<file path="src/rtl/replay_pkg.sv">
// Shared types and helpers for the replay transmitter.
package replay_pkg;

  // Depth of the shipping configuration; ptr_t describes its pointers.
  localparam int unsigned N_DEF  = 8;
  localparam int unsigned AW_DEF = $clog2(N_DEF);

  // Widest pointer the window helper handles (depths up to 2^15).
  localparam int unsigned PTR_MAX_W = 16;

  typedef logic [PTR_MAX_W-1:0] ptr_wide_t;

  // Pointer split into wrap bit and buffer index.
  typedef struct packed {
    logic              o;
    logic [AW_DEF-1:0] p;
  } ptr_t;

  typedef enum logic {
    SEND   = 1'b0,
    REWIND = 1'b1
  } state_e;

  // True when q lies in [arch, spec) modulo 2^s_w, i.e. q names a word
  // that has been sent but not yet acknowledged.
  function automatic logic in_window(input ptr_wide_t   q,
                                     input ptr_wide_t   arch,
                                     input ptr_wide_t   spec,
                                     input int unsigned s_w);
    ptr_wide_t mask;
    ptr_wide_t dq;
    ptr_wide_t ds;
    mask = ptr_wide_t'((32'd1 << s_w) - 32'd1);
    dq   = (q - arch) & mask;
    ds   = (spec - arch) & mask;
    return dq < ds;
  endfunction

endpackage

</file>
<file path="src/rtl/replay_tx_buf.sv">
// Retention buffer: one write port, one asynchronous read port, no reset.
module replay_tx_buf #(
  parameter int unsigned W = 32,
  parameter int unsigned N = 8
) (
  input  logic                 clk,
  input  logic                 wr_en,
  input  logic [$clog2(N)-1:0] wr_idx,
  input  logic [W-1:0]         wr_data,
  input  logic [$clog2(N)-1:0] rd_idx,
  output logic [W-1:0]         rd_data
);

  logic [W-1:0] mem_q [N];

  // Capture accepted upstream words; contents are only meaningful once written.
  always_ff @(posedge clk) begin
    if (wr_en) begin
      mem_q[wr_idx] <= wr_data;
    end
  end

  assign rd_data = mem_q[rd_idx];

endmodule

</file>
<file path="src/rtl/replay_tx.sv">
// Go-back-N link transmitter: buffers upstream words until cumulatively
// acknowledged and rewinds on NACK or ACK timeout.
//
//   state  | meaning
//   SEND   | present unsent buffered words on the link, in sequence order
//   REWIND | single idle link cycle after a NACK or timeout rewound spec
module replay_tx
  import replay_pkg::*;
#(
  parameter int unsigned W   = 32,
  parameter int unsigned N   = 8,
  parameter int unsigned TMO = 64
) (
  input  logic               clk,
  input  logic               rst,
  input  logic [W-1:0]       in,
  input  logic               in_vld,
  output logic               in_accept,
  output logic [W-1:0]       tx_data_r,
  output logic [$clog2(N):0] tx_seq_r,
  output logic               tx_vld_r,
  input  logic               tx_stall,
  input  logic               ack_vld,
  input  logic [$clog2(N):0] ack_seq,
  input  logic               nack_vld,
  input  logic [$clog2(N):0] nack_seq,
  output logic               err_r
);

  localparam int unsigned AW = $clog2(N);
  localparam int unsigned S  = AW + 1;
  localparam int unsigned TW = (TMO > 1) ? $clog2(TMO) : 1;

  // The timer counts down the remaining quiet cycles; reloading it is the
  // same as clearing an up-counting "cycles since progress" count.
  localparam logic [TW-1:0] TMR_LOAD = TW'(TMO - 1);
  localparam logic [S-1:0]  FULL_XOR = {1'b1, {AW{1'b0}}};

  logic [S-1:0]  wr_q, wr_d;
  logic [S-1:0]  arch_q, arch_d;
  logic [S-1:0]  spec_q, spec_d;
  logic [TW-1:0] tmr_q, tmr_d;
  state_e        state_q, state_d;
  logic [W-1:0]  tx_data_q, tx_data_d;
  logic [S-1:0]  tx_seq_q, tx_seq_d;
  logic          tx_vld_q, tx_vld_d;
  logic          err_q, err_d;

  logic          full;
  logic          pending;
  logic          outstanding;
  logic          wr_fire;
  logic          ack_ok;
  logic          nack_ok;
  logic          tmo_fire;
  logic          rewind_ev;
  logic          send_fire;
  logic [S-1:0]  arch_ack;
  logic [W-1:0]  rd_data;

  replay_tx_buf #(
    .W (W),
    .N (N)
  ) u_buf (
    .clk     (clk),
    .wr_en   (wr_fire),
    .wr_idx  (wr_q[AW-1:0]),
    .wr_data (in),
    .rd_idx  (spec_q[AW-1:0]),
    .rd_data (rd_data)
  );

  // Decode link events; a same-cycle NACK is judged against the post-ACK arch.
  always_comb begin
    full        = (wr_q ^ arch_q) == FULL_XOR;
    pending     = spec_q != wr_q;
    outstanding = arch_q != spec_q;
    wr_fire     = in_vld & ~full;
    ack_ok      = ack_vld & in_window(ptr_wide_t'(ack_seq), ptr_wide_t'(arch_q),
                                      ptr_wide_t'(spec_q), S);
    arch_ack    = ack_ok ? S'(ack_seq + 1'b1) : arch_q;
    nack_ok     = nack_vld & in_window(ptr_wide_t'(nack_seq), ptr_wide_t'(arch_ack),
                                       ptr_wide_t'(spec_q), S);
    tmo_fire    = outstanding & ~ack_ok & ~nack_ok & (tmr_q == '0);
    rewind_ev   = nack_ok | tmo_fire;
  end

  // FSM next state: any rewind event lands in (or stays in) REWIND.
  always_comb begin
    state_d = state_q;
    case (state_q)
      SEND:    if (rewind_ev)  state_d = REWIND;
      REWIND:  if (!rewind_ev) state_d = SEND;
      default: state_d = SEND;
    endcase
  end

  // FSM outputs: link register load/hold/clear and the send strobe.
  always_comb begin
    tx_data_d = tx_data_q;
    tx_seq_d  = tx_seq_q;
    tx_vld_d  = tx_vld_q;
    send_fire = 1'b0;
    case (state_q)
      SEND: begin
        if (rewind_ev) begin
          // Drop whatever is on the link, stalled or not; spec is being rewritten.
          tx_vld_d = 1'b0;
        end else if (!(tx_vld_q && tx_stall)) begin
          if (pending) begin
            tx_data_d = rd_data;
            tx_seq_d  = spec_q;
            tx_vld_d  = 1'b1;
            send_fire = 1'b1;
          end else begin
            tx_vld_d = 1'b0;
          end
        end
      end
      REWIND: begin
        // Link is idle this cycle, so there is nothing for a stall to hold;
        // the first retransmission is loaded here to appear right after.
        if (rewind_ev) begin
          tx_vld_d = 1'b0;
        end else if (pending) begin
          tx_data_d = rd_data;
          tx_seq_d  = spec_q;
          tx_vld_d  = 1'b1;
          send_fire = 1'b1;
        end else begin
          tx_vld_d = 1'b0;
        end
      end
      default: tx_vld_d = 1'b0;
    endcase
  end

  // Pointer, timer and error bookkeeping.
  always_comb begin
    wr_d   = wr_fire ? S'(wr_q + 1'b1) : wr_q;
    arch_d = nack_ok ? nack_seq : arch_ack;

    if (nack_ok) begin
      spec_d = nack_seq;
    end else if (tmo_fire) begin
      spec_d = arch_q;
    end else if (send_fire) begin
      spec_d = S'(spec_q + 1'b1);
    end else begin
      spec_d = spec_q;
    end

    if (!outstanding || ack_ok || nack_ok || tmo_fire) begin
      tmr_d = TMR_LOAD;
    end else begin
      tmr_d = TW'(tmr_q - 1'b1);
    end

    err_d = err_q | (ack_vld & ~ack_ok) | (nack_vld & ~nack_ok);
  end

  // FSM state register.
  always_ff @(posedge clk or negedge rst) begin
    if (!rst) begin
      state_q <= SEND;
    end else begin
      state_q <= state_d;
    end
  end

  // Control registers that need a known reset value.
  always_ff @(posedge clk or negedge rst) begin
    if (!rst) begin
      wr_q     <= '0;
      arch_q   <= '0;
      spec_q   <= '0;
      tmr_q    <= TMR_LOAD;
      tx_vld_q <= 1'b0;
      err_q    <= 1'b0;
    end else begin
      wr_q     <= wr_d;
      arch_q   <= arch_d;
      spec_q   <= spec_d;
      tmr_q    <= tmr_d;
      tx_vld_q <= tx_vld_d;
      err_q    <= err_d;
    end
  end

  // Link payload registers; only meaningful while tx_vld_r is high.
  always_ff @(posedge clk) begin
    tx_data_q <= tx_data_d;
    tx_seq_q  <= tx_seq_d;
  end

  assign in_accept = ~full;
  assign tx_data_r = tx_data_q;
  assign tx_seq_r  = tx_seq_q;
  assign tx_vld_r  = tx_vld_q;
  assign err_r     = err_q;

endmodule
</file>
<file path="config.mk">
export PLATFORM = ihp-sg13g2
export DESIGN_NAME = replay_tx
export DESIGN_NICKNAME = d
export VERILOG_FILES = /design/src/rtl/replay_pkg.sv /design/src/rtl/replay_tx_buf.sv /design/src/rtl/replay_tx.sv
export SDC_FILE = /design/constraint.sdc
export NUM_CORES = 1
export LEC_CHECK = 0
export ABC_CLOCK_PERIOD_IN_PS = 2800
export BUFFER_PORTS_ARGS = -buffer_cell sg13g2_buf_2
export CAP_MARGIN = 20
export CORE_MARGIN = 20
export CORE_UTILIZATION = 54
export DETAILED_ROUTE_END_ITERATION = 16
export PLACE_DENSITY = 0.78
export RECOVER_POWER = 50
export SYNTH_ARGS = -nofsm -noshare
export SYNTH_HDL_FRONTEND = slang
export SYNTH_SLANG_ARGS = --single-unit
</file>
<file path="constraint.sdc">
create_clock -name clk -period 2.8 [get_ports clk]
set_input_delay 0.28 -clock clk [delete_from_list [all_inputs] [get_ports clk]]
set_output_delay 0.28 -clock clk [all_outputs]
set_load 0.03 [all_outputs]
</file>
==> impl_results.md, run 1 <==
* Result of the run: complete, no violations
* Slack of the critical path at 0.107 ns
* Max Cap Violations at 0
* Finish-stage setup viols at 0
* Fraction of synthesized cell area taken by the top area cell type at 0.561
* Number of I/O port buffers at 84
* Via/cell ratio at 5.91
* Type of the most critical hold path: input port to flip-flop
* Post-synthesis sequential element count at 313
* Pins over their fanout limit at 0
* Hold buffers post-CTS at 0
* Initial DRC count at 289
* Global-route wire length before repair at 68600 um
* Critical Path Start Type: flip-flop
* Global routing usage summed across all routing layers at 0.0834
* Post-Place Setup Slack at -0.0145 ns
* Die ar. at 0.0702 mm2
* Largest buffer count on any clock path at 3
* I/O pin total at 85
* Worst-Skew Late Latency at 0.31 ns
* Number of pins with negative max-slew slack in the final report at 0
* Initial core utilization at 0.555
* Nets at 1541
* Sort of element at the end of the critical path: flip-flop
* Overall overflow remaining after global route at 0
* Area Overhead vs Synth at 18.2%
* TritonCTS clock tree: done
* First-pass DRT Iterations at 4
* Wirelength, routed at 44800 um
* Via count at 8834
* Sequential share of the synthesized area at 0.561
* Share of the clock period used by the worst path after layout at 0.962
* Core Box Area at 0.0493 mm2
* Worst-case headroom to the max-slew limit at 0.794
* Well-tap cell count at 0
* Number of global-route vias before repair at 9523
* Number of antenna diodes at 0
* Yosys top cell by area: dfrbpq_1
* Number of standard-cell rows in the floorplan at 58
* Fin Setup TNS at 0 ns
* Unrepaired setup endpoints after global routing: true
* Clock tree root buffer cell: buf_8
* Final min period at 2.69 ns
* CTS buffer count at 49
* Number of fill cells in the layout at 2168
* Die X at 265 um
* Placer congestion estimate at 0.488
* Largest net degree at the start of global routing at 9
* Final Hold Vio Count at 0
* Clock transition at the register clock pins on the worst setup and hold paths after CTS at 0.03 ns
* Post-synthesis instance total at 1060
* Maximum fanout along the worst path at 8
* Max rail drop VDD at 12.7 mV
* Clock Skews at 0.0102 ns
* Transition time at the pin with the least slew margin at 0.516 ns
* Maximum level of the CTS H-tree at 3
* Required time at the worst-slack endpoint at 2.99 ns
* Crit Path Class: flip-flop to flip-flop
* Clock tree sinks at 313
* Initial antenna violation count at 0
* Arrival time of the worst setup path at 2.88 ns
* Avg WL per Cell at 30.0 um
* Commonest cells in the netlist: 336 x mux2_1, 313 x dfrbpq_1, 89 x buf_1
* Half-perimeter wire length of the detailed placement result at 32500 um
* Synth top area cells: dfrbpq_1 56%, mux2_1 22%, mux4_1 8.9%
* Distinct cell type count of the synthesized netlist at 39
* Cell area after synthesis at 0.0273 mm2
* Leakage dissipation at 1310 nW
* YS warnings at 1
* Final antenna-violating net count at 0
* Die span in y at 265 um
* Pwr per Cell Area at 670 mW/mm2
* Post-route DRC at 0
* Synthesized area per cell at 25.8 um2
* Most used flip-flop cell after synthesis: dfrbpq_1
* Layout cell share with drive strength beyond 1 at 0.0997
* Maximum clock frequency at 371 MHz
* Leading cell type by number of instances after synthesis: mux2_1
-- worst paths after layout --
| check | start | end | slack, ns | cells past startpoint |
|---|---|---|---|---|
| min | nack_vld | err_r | 0.13 | 3 |
| max reg2reg | arch_q[1] | tx_data_r[29] | 0.11 | 21 |
| min in group asynchronous | rst | tmr_q[4] | 0.28 | 1 |
| max in group asynchronous | rst | wr_q[0] | 1.92 | 3 |
| max | arch_q[1] | tx_data_r[29] | 0.11 | 21 |
| min reg2reg | tmr_q[0] | tmr_q[0] | 0.29 | 1 |
-- flip-flops by register name, indices dropped and copies added, names as in the netlist, 4 cells and up --
name and flops:
arch_q 4, spec_q 4, tmr_q 6, tx_data_r 32
tx_seq_r 4, u_buf.mem_q 256, wr_q 4
-- repair_timing --
item | CTS | global route
setup buffers | 0 | 17
pin swaps | 1 | 25
hold endpoints to repair | 0 | 0
endpoints found under the setup margin | 34 | 52
resized for setup | 2 | 30
-- cells in the final DEF (no fill, tap or decap), types with 6 or more instances in the layout --
cell type and n:
o21ai_1 24, xor2_1 11, mux4_1 64, a21oi_1 12
buf_16 42, xnor2_1 23, a21o_1 6, buf_1 126
nand2_1 28, tiehi 292, buf_2 56, nor2b_1 9
a22oi_1 9, nor2_1 29, dfrbpq_1 308, mux2_1 335
buf_8 18, nand3_1 15, and2_1 9, inv_1 13
-- worst max-delay path, stage by stage (launching register included) --
cell and delay, ns:
dfrbpq_2 0.21, buf_8 0.09, nand2b_2 0.06, o21ai_1 0.16, buf_1 0.13, or3_1 0.10, a22oi_1 0.10, or3_1 0.19
a21o_1 0.16, buf_1 0.09, nor4_2 0.08, or4_1 0.14, buf_2 0.10, a21oi_2 0.07, nor3_2 0.13, a21oi_1 0.09
a22oi_1 0.12, nand3_1 0.12, buf_4 0.11, buf_8 0.10, buf_8 0.10, mux2_1 0.13
-- per-layer routing --
metal | up-vias | share of wire | GRT usage | wire [um]
Metal5 | - | 0 | 0 | 0
Metal2 | 4012 | 0.56 | 0.211 | 24900
Metal4 | 0 | 0.016 | 0 | 701
Metal3 | 110 | 0.43 | 0.131 | 19200
Metal1 | 4712 | - | - | -
-- metrics by stage --
| stage | cells | utilization | hold WS [ns] | area [um2] | power (mW) |
|---|---|---|---|---|---|
| floorplan | 1351 | - | 0.269 | 29400 | 16.4 |
| finish | 1495 | 0.656 | 0.134 | 32300 | 21.6 |
| global placement | 1428 | 0.608 | 0.284 | 30000 | 17.5 |
| global route | 1495 | 0.656 | 0.106 | 32300 | 22.6 |
| CTS | 1479 | 0.650 | 0.106 | 32000 | 21.3 |
| detailed placement | 1428 | 0.608 | 0.286 | 30000 | 17.6 |
-- area by class of cell --
cell class,instances,area [um2],share of cell area
clock buffer,50,2070,0.0642
clock inverter,1,5.44,0.000169
inverter,15,98.0,0.00303
multi-input combinational,627,10900,0.338
sequential,313,15300,0.475
tie,292,2120,0.0656
timing repair buffer,197,1750,0.0543
-- logic make-up after synthesis --
| family | share of synthesized area |
|---|---|
| simple gates | 0.0450 |
| mux | 0.312 |
| compound gates | 0.0219 |
| flops | 0.561 |
| xor+xnor | 0.0181 |
| other cells | 0.000266 |
| buf+inv | 0.0409 |
-- where the power goes --
part           switching [mW]  internal (mW)
combinational            3.19           4.75
sequential              0.782           9.29
clock                    1.25           2.36
total                    5.23           16.4
No activity file was read; power rests on OpenSTA's default activity.
==> run 2: changes to the inputs <==
CORE_UTILIZATION = 45   (was 54)
PLACE_DENSITY = 0.66   (was 0.78)
==> run 2 against run 1 <==
Power fell by 0.10%. Critical endpoint is now tx_data_r[12]. Die area increased by 17%. Maximum frequency rose by 0.94%.
==> impl_results.md, run 2 (same netlist as run 1, synthesis figures left out) <==
* Initial antenna violation count at 0 (unchanged)
* TritonCTS clock tree: done (unchanged)
* Via/cell ratio at 5.85 (was 5.91)
* Share of the clock period used by the worst path after layout at 0.953 (was 0.962)
* Most common library cell in the layout ignoring fill and taps: mux2_1 (unchanged)
* Largest buffer count on any clock path at 3 (unchanged)
* Worst-Skew Late Latency at 0.31 ns (about the same)
* Largest stage delay on the critical path at 0.26 ns (was 0.21 ns)
* Clock Skews at 0.00910 ns (was 0.0102 ns)
* Pins over their fanout limit at 0 (unchanged)
* Well-tap cell count at 0 (unchanged)
* Number of pins with negative max-slew slack in the final report at 0 (unchanged)
* Flip-flop count of the largest register, all copies and words added at 256 (unchanged)
* Number of standard-cell rows in the floorplan at 64 (was 58)
* Die span in y at 286 um (was 265 um)
* Total Power Consumption at 21.6 mW (about the same)
* I/O pin total at 85 (unchanged)
* Most flops, register: u_buf.mem_q (unchanged)
* Crit path cell chain: nor2b_2 > a21oi_2 > xor2_1 > nand4_1 > and4_2 > a221oi_1 > a21oi_1 > or4_1 > mux2_1 > nor3_2 > a21oi_1 > a22oi_1 > nand3_1 > buf_4 > buf_4 > buf_8 > mux2_1 (was buf_8 > nand2b_2 > o21ai_1 > buf_1 > or3_1 > a22oi_1 > or3_1 > a21o_1 > buf_1 > nor4_2 > or4_1 > buf_2 > a21oi_2 > nor3_2 > a21oi_1 > a22oi_1 > nand3_1 > buf_4 > buf_8 > buf_8 > mux2_1)
* Worst-case headroom to the max-slew limit at 0.750 (was 0.794)
* Area Overhead vs Synth at 18.0% (was 18.2%)
* Leakage dissipation at 1920 nW (was 1310 nW)
* Unrepaired setup endpoints after global routing: true (unchanged)
* Placer congestion estimate at 0.474 (was 0.488)
* Layout cell share with drive strength beyond 1 at 0.100 (was 0.0997)
* Final Hold Vio Count at 0 (unchanged)
* Clock tree sinks at 313 (unchanged)
* Slowest CP cell: or4_1 (was dfrbpq_2)
* CTS buffer count at 49 (unchanged)
* Number of antenna diodes at 0 (unchanged)
* Hold buffers post-CTS at 0 (unchanged)
* Initial DRC count at 313 (was 289)
* Post-route DRC at 0 (unchanged)
* Largest net degree at the start of global routing at 9 (unchanged)
* Wirelength, routed at 45600 um (was 44800 um)
* Maximum fanout along the worst path at 8 (unchanged)
* Initial core utilization at 0.459 (was 0.555)
* Core Box Area at 0.0595 mm2 (was 0.0493 mm2)
* Arrival time of the worst setup path at 2.86 ns (was 2.88 ns)
* Final antenna-violating net count at 0 (unchanged)
* Die X at 286 um (was 265 um)
* Maximum level of the CTS H-tree at 3 (unchanged)
* First-pass DRT Iterations at 4 (unchanged)
* Type of the most critical hold path: input port to flip-flop (unchanged)
* Finish-stage setup viols at 0 (unchanged)
* Max Cap Violations at 0 (unchanged)
* Half-perimeter wire length of the detailed placement result at 33200 um (was 32500 um)
* Cells after DPL at 1442 (was 1428)
* Post-layout utilization of the core at 0.542 (was 0.656)
* Die ar. at 0.0820 mm2 (was 0.0702 mm2)
* Maximum clock frequency at 375 MHz (was 371 MHz)
* Clock tree root buffer cell: buf_8 (unchanged)
* Multi-input logic area at 0.0109 mm2 (about the same)
* Global routing usage summed across all routing layers at 0.0728 (was 0.0834)
* Nets at 1544 (was 1541)
* Via count at 8759 (was 8834)
* Number of global-route vias before repair at 9709 (was 9523)
* Metal3 WL post-DR at 20700 um (was 19200 um)
* Required time at the worst-slack endpoint at 2.99 ns (about the same)
* Final min period at 2.67 ns (was 2.69 ns)
* Count of placed standard cells in the final layout, fillers left out at 1498 (was 1495)
* Sort of element at the end of the critical path: flip-flop (unchanged)
* Number of fill cells in the layout at 3088 (was 2168)
* Max rail drop VDD at 10.3 mV (was 12.7 mV)
* Transition time at the pin with the least slew margin at 0.627 ns (was 0.516 ns)
* Critical Path Start Type: flip-flop (unchanged)
* Number of I/O port buffers at 84 (unchanged)
* Avg WL per Cell at 30.4 um (was 30.0 um)
* Metal2 wire length at 24500 um (was 24900 um)
* Total area of sequential cells at 0.0153 mm2 (about the same)
* Crit Path Class: flip-flop to flip-flop (unchanged)
* Fin Setup TNS at 0 ns (unchanged)
* Top library cells by usage in the layout, fill and taps aside: 336 x mux2_1, 309 x dfrbpq_1, 292 x tiehi (was 335 x mux2_1, 308 x dfrbpq_1, 292 x tiehi)
* Overall overflow remaining after global route at 0 (unchanged)
* Result of the run: complete, no violations (unchanged)
* Global-route wire length before repair at 69800 um (was 68600 um)
* Metal4 wirelength from detailed routing at 402 um (was 701 um)
* Pwr per Cell Area at 670 mW/mm2 (about the same)
* Clock transition at the register clock pins on the worst setup and hold paths after CTS at 0.03 ns (about the same)
-- run 2: final cells by class --
type / count / area share
clock buffers: 50 / 0.0643
tie cells: 292 / 0.0657
multi-input cells: 627 / 0.338
inverters: 15 / 0.00304
repair buffers: 200 / 0.0527
clock inverters: 1 / 0.000169
flip-flops and latches: 313 / 0.476
-- run 2: what timing repair did --
item                                    CTS  global route
setup buffers                             2             3
endpoints found under the setup margin   39            47
pin swaps                                 3             9
gates resized for setup                   0            25
-- run 2: worst paths after layout --
path / cells past startpoint / startpoint / to / slack (ns)
max: 17 / spec_q[1] / tx_data_r[12] / 0.13
min: 3 / nack_vld / err_r / 0.14
max reg2reg: 17 / spec_q[1] / tx_data_r[12] / 0.13
min reg2reg: 1 / tx_seq_r[0] / tx_seq_r[0] / 0.31
max in group asynchronous: 3 / rst / wr_q[0] / 2.17
min in group asynchronous: 1 / rst / spec_q[0] / 0.22
-- run 2: critical path: cells and delay by family, from the launching register on --
| family | cells | cell delay (ns) |
|---|---|---|
| AO/OA/AOI/OAI | 5 | 0.58 |
| XOR/XNOR | 1 | 0.12 |
| buffers and inverters | 3 | 0.29 |
| flip-flops | 1 | 0.25 |
| multiplexers | 2 | 0.30 |
| AND/OR/NAND/NOR | 6 | 0.99 |
-- run 2: power breakdown --
part           internal (mW)  switching [mW]
sequential              9.29           0.766
clock                   2.36            1.28
combinational           4.72            3.20
-- run 2: metrics by stage --
step / hold slack [ns] / instance area [um2] / worst slack [ns]
after global routing: 0.111 / 32200 / -0.0423
after CTS: 0.113 / 32100 / 0.00499
final: 0.142 / 32200 / 0.132
after detailed placement: 0.290 / 30000 / -0.0584
after global placement: 0.282 / 30000 / -0.0204
after floorplan: 0.269 / 29400 / 0.0946
-- run 2: layer usage --
layer / global-route usage / vias up / share of wire
Metal4: 0 / 0 / 0.0088
Metal1: - / 4718 / -
Metal2: 0.176 / 3970 / 0.54
Metal5: 0 / - / 0
Metal3: 0.121 / 71 / 0.45
==> run 3: changes to the inputs <==
ABC_AREA = 1   (was unset)
RECOVER_POWER = unset   (was 50)
REMOVE_ABC_BUFFERS = 1   (was unset)
==> run 3 against run 2 <==
Cell count increased by 49%. Critical path type unchanged. Area after synthesis is 1.8% higher. Clock power about the same. Global-route usage grew 0.60 points. Non-clock buffer count up 61. Largest power group unchanged. Die area rose by 1.5%. Clock skew fell by 0.00065 ns. Synthesized cell count up 66%. Register-to-register slack improved by 0.06 ns. Core utilization shrank 0.36 points. Sequential power shrank 4%. Critical path depth increased by 9.
==> impl_results.md, run 3 <==
* Well-tap cell count at 0 (unchanged)
* Global-route wire length before repair at 80600 um (was 69800 um)
* Initial core utilization at 0.456 (was 0.459)
* Number of global-route vias before repair at 12699 (was 9709)
* Number of I/O port buffers at 84 (unchanged)
* Flip-flop count of the largest register, all copies and words added at 256 (unchanged)
* Number of antenna diodes at 0 (unchanged)
* Metal4 wirelength from detailed routing at 938 um (was 402 um)
* Sequential share of the synthesized area at 0.552 (was 0.561)
* Area Overhead vs Synth at 18.1% (was 18.0%)
* Via/cell ratio at 5.54 (was 5.85)
* Placer congestion estimate at 0.507 (was 0.474)
* Largest stage delay on the critical path at 0.27 ns (was 0.26 ns)
* Synth top area cells: dfrbpq_1 55%, o21ai_1 13%, nand2_1 8.6% (was dfrbpq_1 56%, mux2_1 22%, mux4_1 8.9%)
* Critical Path Start Type: flip-flop (unchanged)
* Largest buffer count on any clock path at 3 (unchanged)
* Via count at 12397 (was 8759)
* Number of standard-cell rows in the floorplan at 65 (was 64)
* Fraction of synthesized cell area taken by the top area cell type at 0.552 (was 0.561)
* Cells after DPL at 2180 (was 1442)
* Layout cell share with drive strength beyond 1 at 0.106 (was 0.100)
* Maximum clock frequency at 383 MHz (was 375 MHz)
* First-pass DRT Iterations at 4 (unchanged)
* Max Cap Violations at 0 (unchanged)
* Metal3 WL post-DR at 23400 um (was 20700 um)
* Die X at 289 um (was 286 um)
* Core Box Area at 0.0610 mm2 (was 0.0595 mm2)
* Commonest cells in the netlist: 395 x o21ai_1, 328 x nand2_1, 313 x dfrbpq_1 (was 336 x mux2_1, 313 x dfrbpq_1, 89 x buf_1)
* Hold buffers post-CTS at 0 (unchanged)
* Transition time at the pin with the least slew margin at 0.511 ns (was 0.627 ns)
* Worst-case headroom to the max-slew limit at 0.796 (was 0.750)
* Half-perimeter wire length of the detailed placement result at 38600 um (was 33200 um)
* Pins over their fanout limit at 0 (unchanged)
* Initial antenna violation count at 0 (unchanged)
* Arrival time of the worst setup path at 2.78 ns (was 2.86 ns)
* Post-layout utilization of the core at 0.539 (was 0.542)
* Count of placed standard cells in the final layout, fillers left out at 2237 (was 1498)
* Number of pins with negative max-slew slack in the final report at 0 (unchanged)
* Clock tree root buffer cell: buf_8 (unchanged)
* Initial DRC count at 466 (was 313)
* Share of the clock period used by the worst path after layout at 0.932 (was 0.953)
* Final Hold Vio Count at 0 (unchanged)
* Post-synthesis sequential element count at 313 (unchanged)
* TritonCTS clock tree: done (unchanged)
* Most used flip-flop cell after synthesis: dfrbpq_1 (unchanged)
* Leading cell type by number of instances after synthesis: o21ai_1 (was mux2_1)
* Nets at 2283 (was 1544)
* Avg WL per Cell at 22.8 um (was 30.4 um)
* Maximum level of the CTS H-tree at 3 (unchanged)
* Distinct cell type count of the synthesized netlist at 27 (was 39)
* Cell area after synthesis at 0.0278 mm2 (was 0.0273 mm2)
* Synthesized area per cell at 15.8 um2 (was 25.8 um2)
* Fin Setup TNS at 0 ns (unchanged)
* Type of the most critical hold path: input port to flip-flop (unchanged)
* Sort of element at the end of the critical path: flip-flop (unchanged)
* Final min period at 2.61 ns (was 2.67 ns)
* Global routing usage summed across all routing layers at 0.0788 (was 0.0728)
* Die ar. at 0.0833 mm2 (was 0.0820 mm2)
* Overall overflow remaining after global route at 0 (unchanged)
* Final antenna-violating net count at 0 (unchanged)
* Wirelength, routed at 50900 um (was 45600 um)
* Result of the run: complete, no violations (unchanged)
* Post-route DRC at 0 (unchanged)
* Pwr per Cell Area at 621 mW/mm2 (was 670 mW/mm2)
* Most common library cell in the layout ignoring fill and taps: o21ai_1 (was mux2_1)
* Die span in y at 289 um (was 286 um)
* Clock tree sinks at 313 (unchanged)
* Post-synthesis instance total at 1755 (was 1060)
* Number of fill cells in the layout at 3500 (was 3088)
* Clock transition at the register clock pins on the worst setup and hold paths after CTS at 0.03 ns (about the same)
* I/O pin total at 85 (unchanged)
* YS warnings at 1 (unchanged)
* Top library cells by usage in the layout, fill and taps aside: 395 x o21ai_1, 327 x nand2_1, 306 x dfrbpq_1 (was 336 x mux2_1, 309 x dfrbpq_1, 292 x tiehi)
* Clock Skews at 0.00845 ns (was 0.00910 ns)
* Yosys top cell by area: dfrbpq_1 (unchanged)
* Slowest CP cell: dfrbpq_2 (was or4_1)
* Max rail drop VDD at 8.38 mV (was 10.3 mV)
* CTS buffer count at 49 (unchanged)
* Crit Path Class: flip-flop to flip-flop (unchanged)
* Maximum fanout along the worst path at 8 (unchanged)
* Finish-stage setup viols at 0 (unchanged)
* Total Power Consumption at 20.4 mW (was 21.6 mW)
* Required time at the worst-slack endpoint at 2.97 ns (was 2.99 ns)
* Most flops, register: u_buf.mem_q (unchanged)
* Leakage dissipation at 1920 nW (about the same)
* Most repeated library cell on the critical path: nand2_1
* Unrepaired setup endpoints after global routing: true (unchanged)
* Metal2 wire length at 26600 um (was 24500 um)
* Largest net degree at the start of global routing at 9 (unchanged)
* Worst-Skew Late Latency at 0.31 ns (about the same)
run 3: repair_timing:
item | CTS | global route
setup endpoints to repair | 0 | 43
resized for setup | 0 | 21
setup buffers | 0 | 6
run 3: final timing paths:
| path | start | cells past startpoint | slack, ns | to |
|---|---|---|---|---|
| worst max-delay path | spec_q[1] | 26 | 0.19 | tx_data_r[25] |
| worst min-delay path | nack_vld | 3 | 0.16 | err_r |
| worst max register to register | spec_q[1] | 26 | 0.19 | tx_data_r[25] |
| worst min register to register | tmr_q[0] | 1 | 0.26 | tmr_q[0] |
| max in group asynchronous | rst | 3 | 2.13 | tmr_q[4] |
| min in group asynchronous | rst | 1 | 0.23 | err_r |
run 3: worst max-delay path: cells and delay by family (launching register included):
kind | cells | cell delay [ns]
xor gates and xnor gates | 2 | 0.27
DFF | 1 | 0.27
buffers and inverters | 5 | 0.48
and+or+nand+nor | 14 | 1.00
AOI/OAI and AO/OA | 5 | 0.45
run 3: where the power goes:
group          switching (mW)  internal [mW]  total, mW
logic                    4.41           2.66       7.07
clock network            1.27           2.36       3.63
registers               0.726           8.97       9.70
run 3: area by class of cell:
| class | count | area (um2) | share of cell area |
|---|---|---|---|
| Clock buffer | 50 | 2070 | 0.0631 |
| Clock inverter | 1 | 5.44 | 0.000166 |
| Inverter | 165 | 969 | 0.0295 |
| Multi-Input combinational cell | 1155 | 10200 | 0.310 |
| Sequential cell | 313 | 15300 | 0.467 |
| Tie cell | 292 | 2120 | 0.0645 |
| Timing Repair Buffer | 261 | 2150 | 0.0654 |
run 3: cells by family after synthesis:
logic type / synth area share
flip-flops: 0.552
other: 0.000261
multiplexers: 0.000653
XOR/XNOR: 0.0151
AO/OA/AOI/OAI: 0.176
buffers and inverters: 0.0824
AND/OR/NAND/NOR: 0.174
run 3: metrics by stage:
step / area, um2 / hold WS (ns) / worst slack [ns]
5_1_grt: 32800 / 0.142 / -0.0312
3_3_place_gp: 30600 / 0.257 / 0.128
4_1_cts: 32700 / 0.135 / 0.00796
3_5_place_dp: 30600 / 0.262 / -0.00185
6_report: 32800 / 0.160 / 0.190
2_1_floorplan: 28600 / 0.246 / -1.75
run 3: routing by layer:
metal | vias to the layer above | share of wire | GRT usage
Metal3 | 158 | 0.46 | 0.134
Metal5 | - | 0 | 0
Metal1 | 6649 | - | -
Metal2 | 5590 | 0.52 | 0.187
Metal4 | 0 | 0.018 | 0
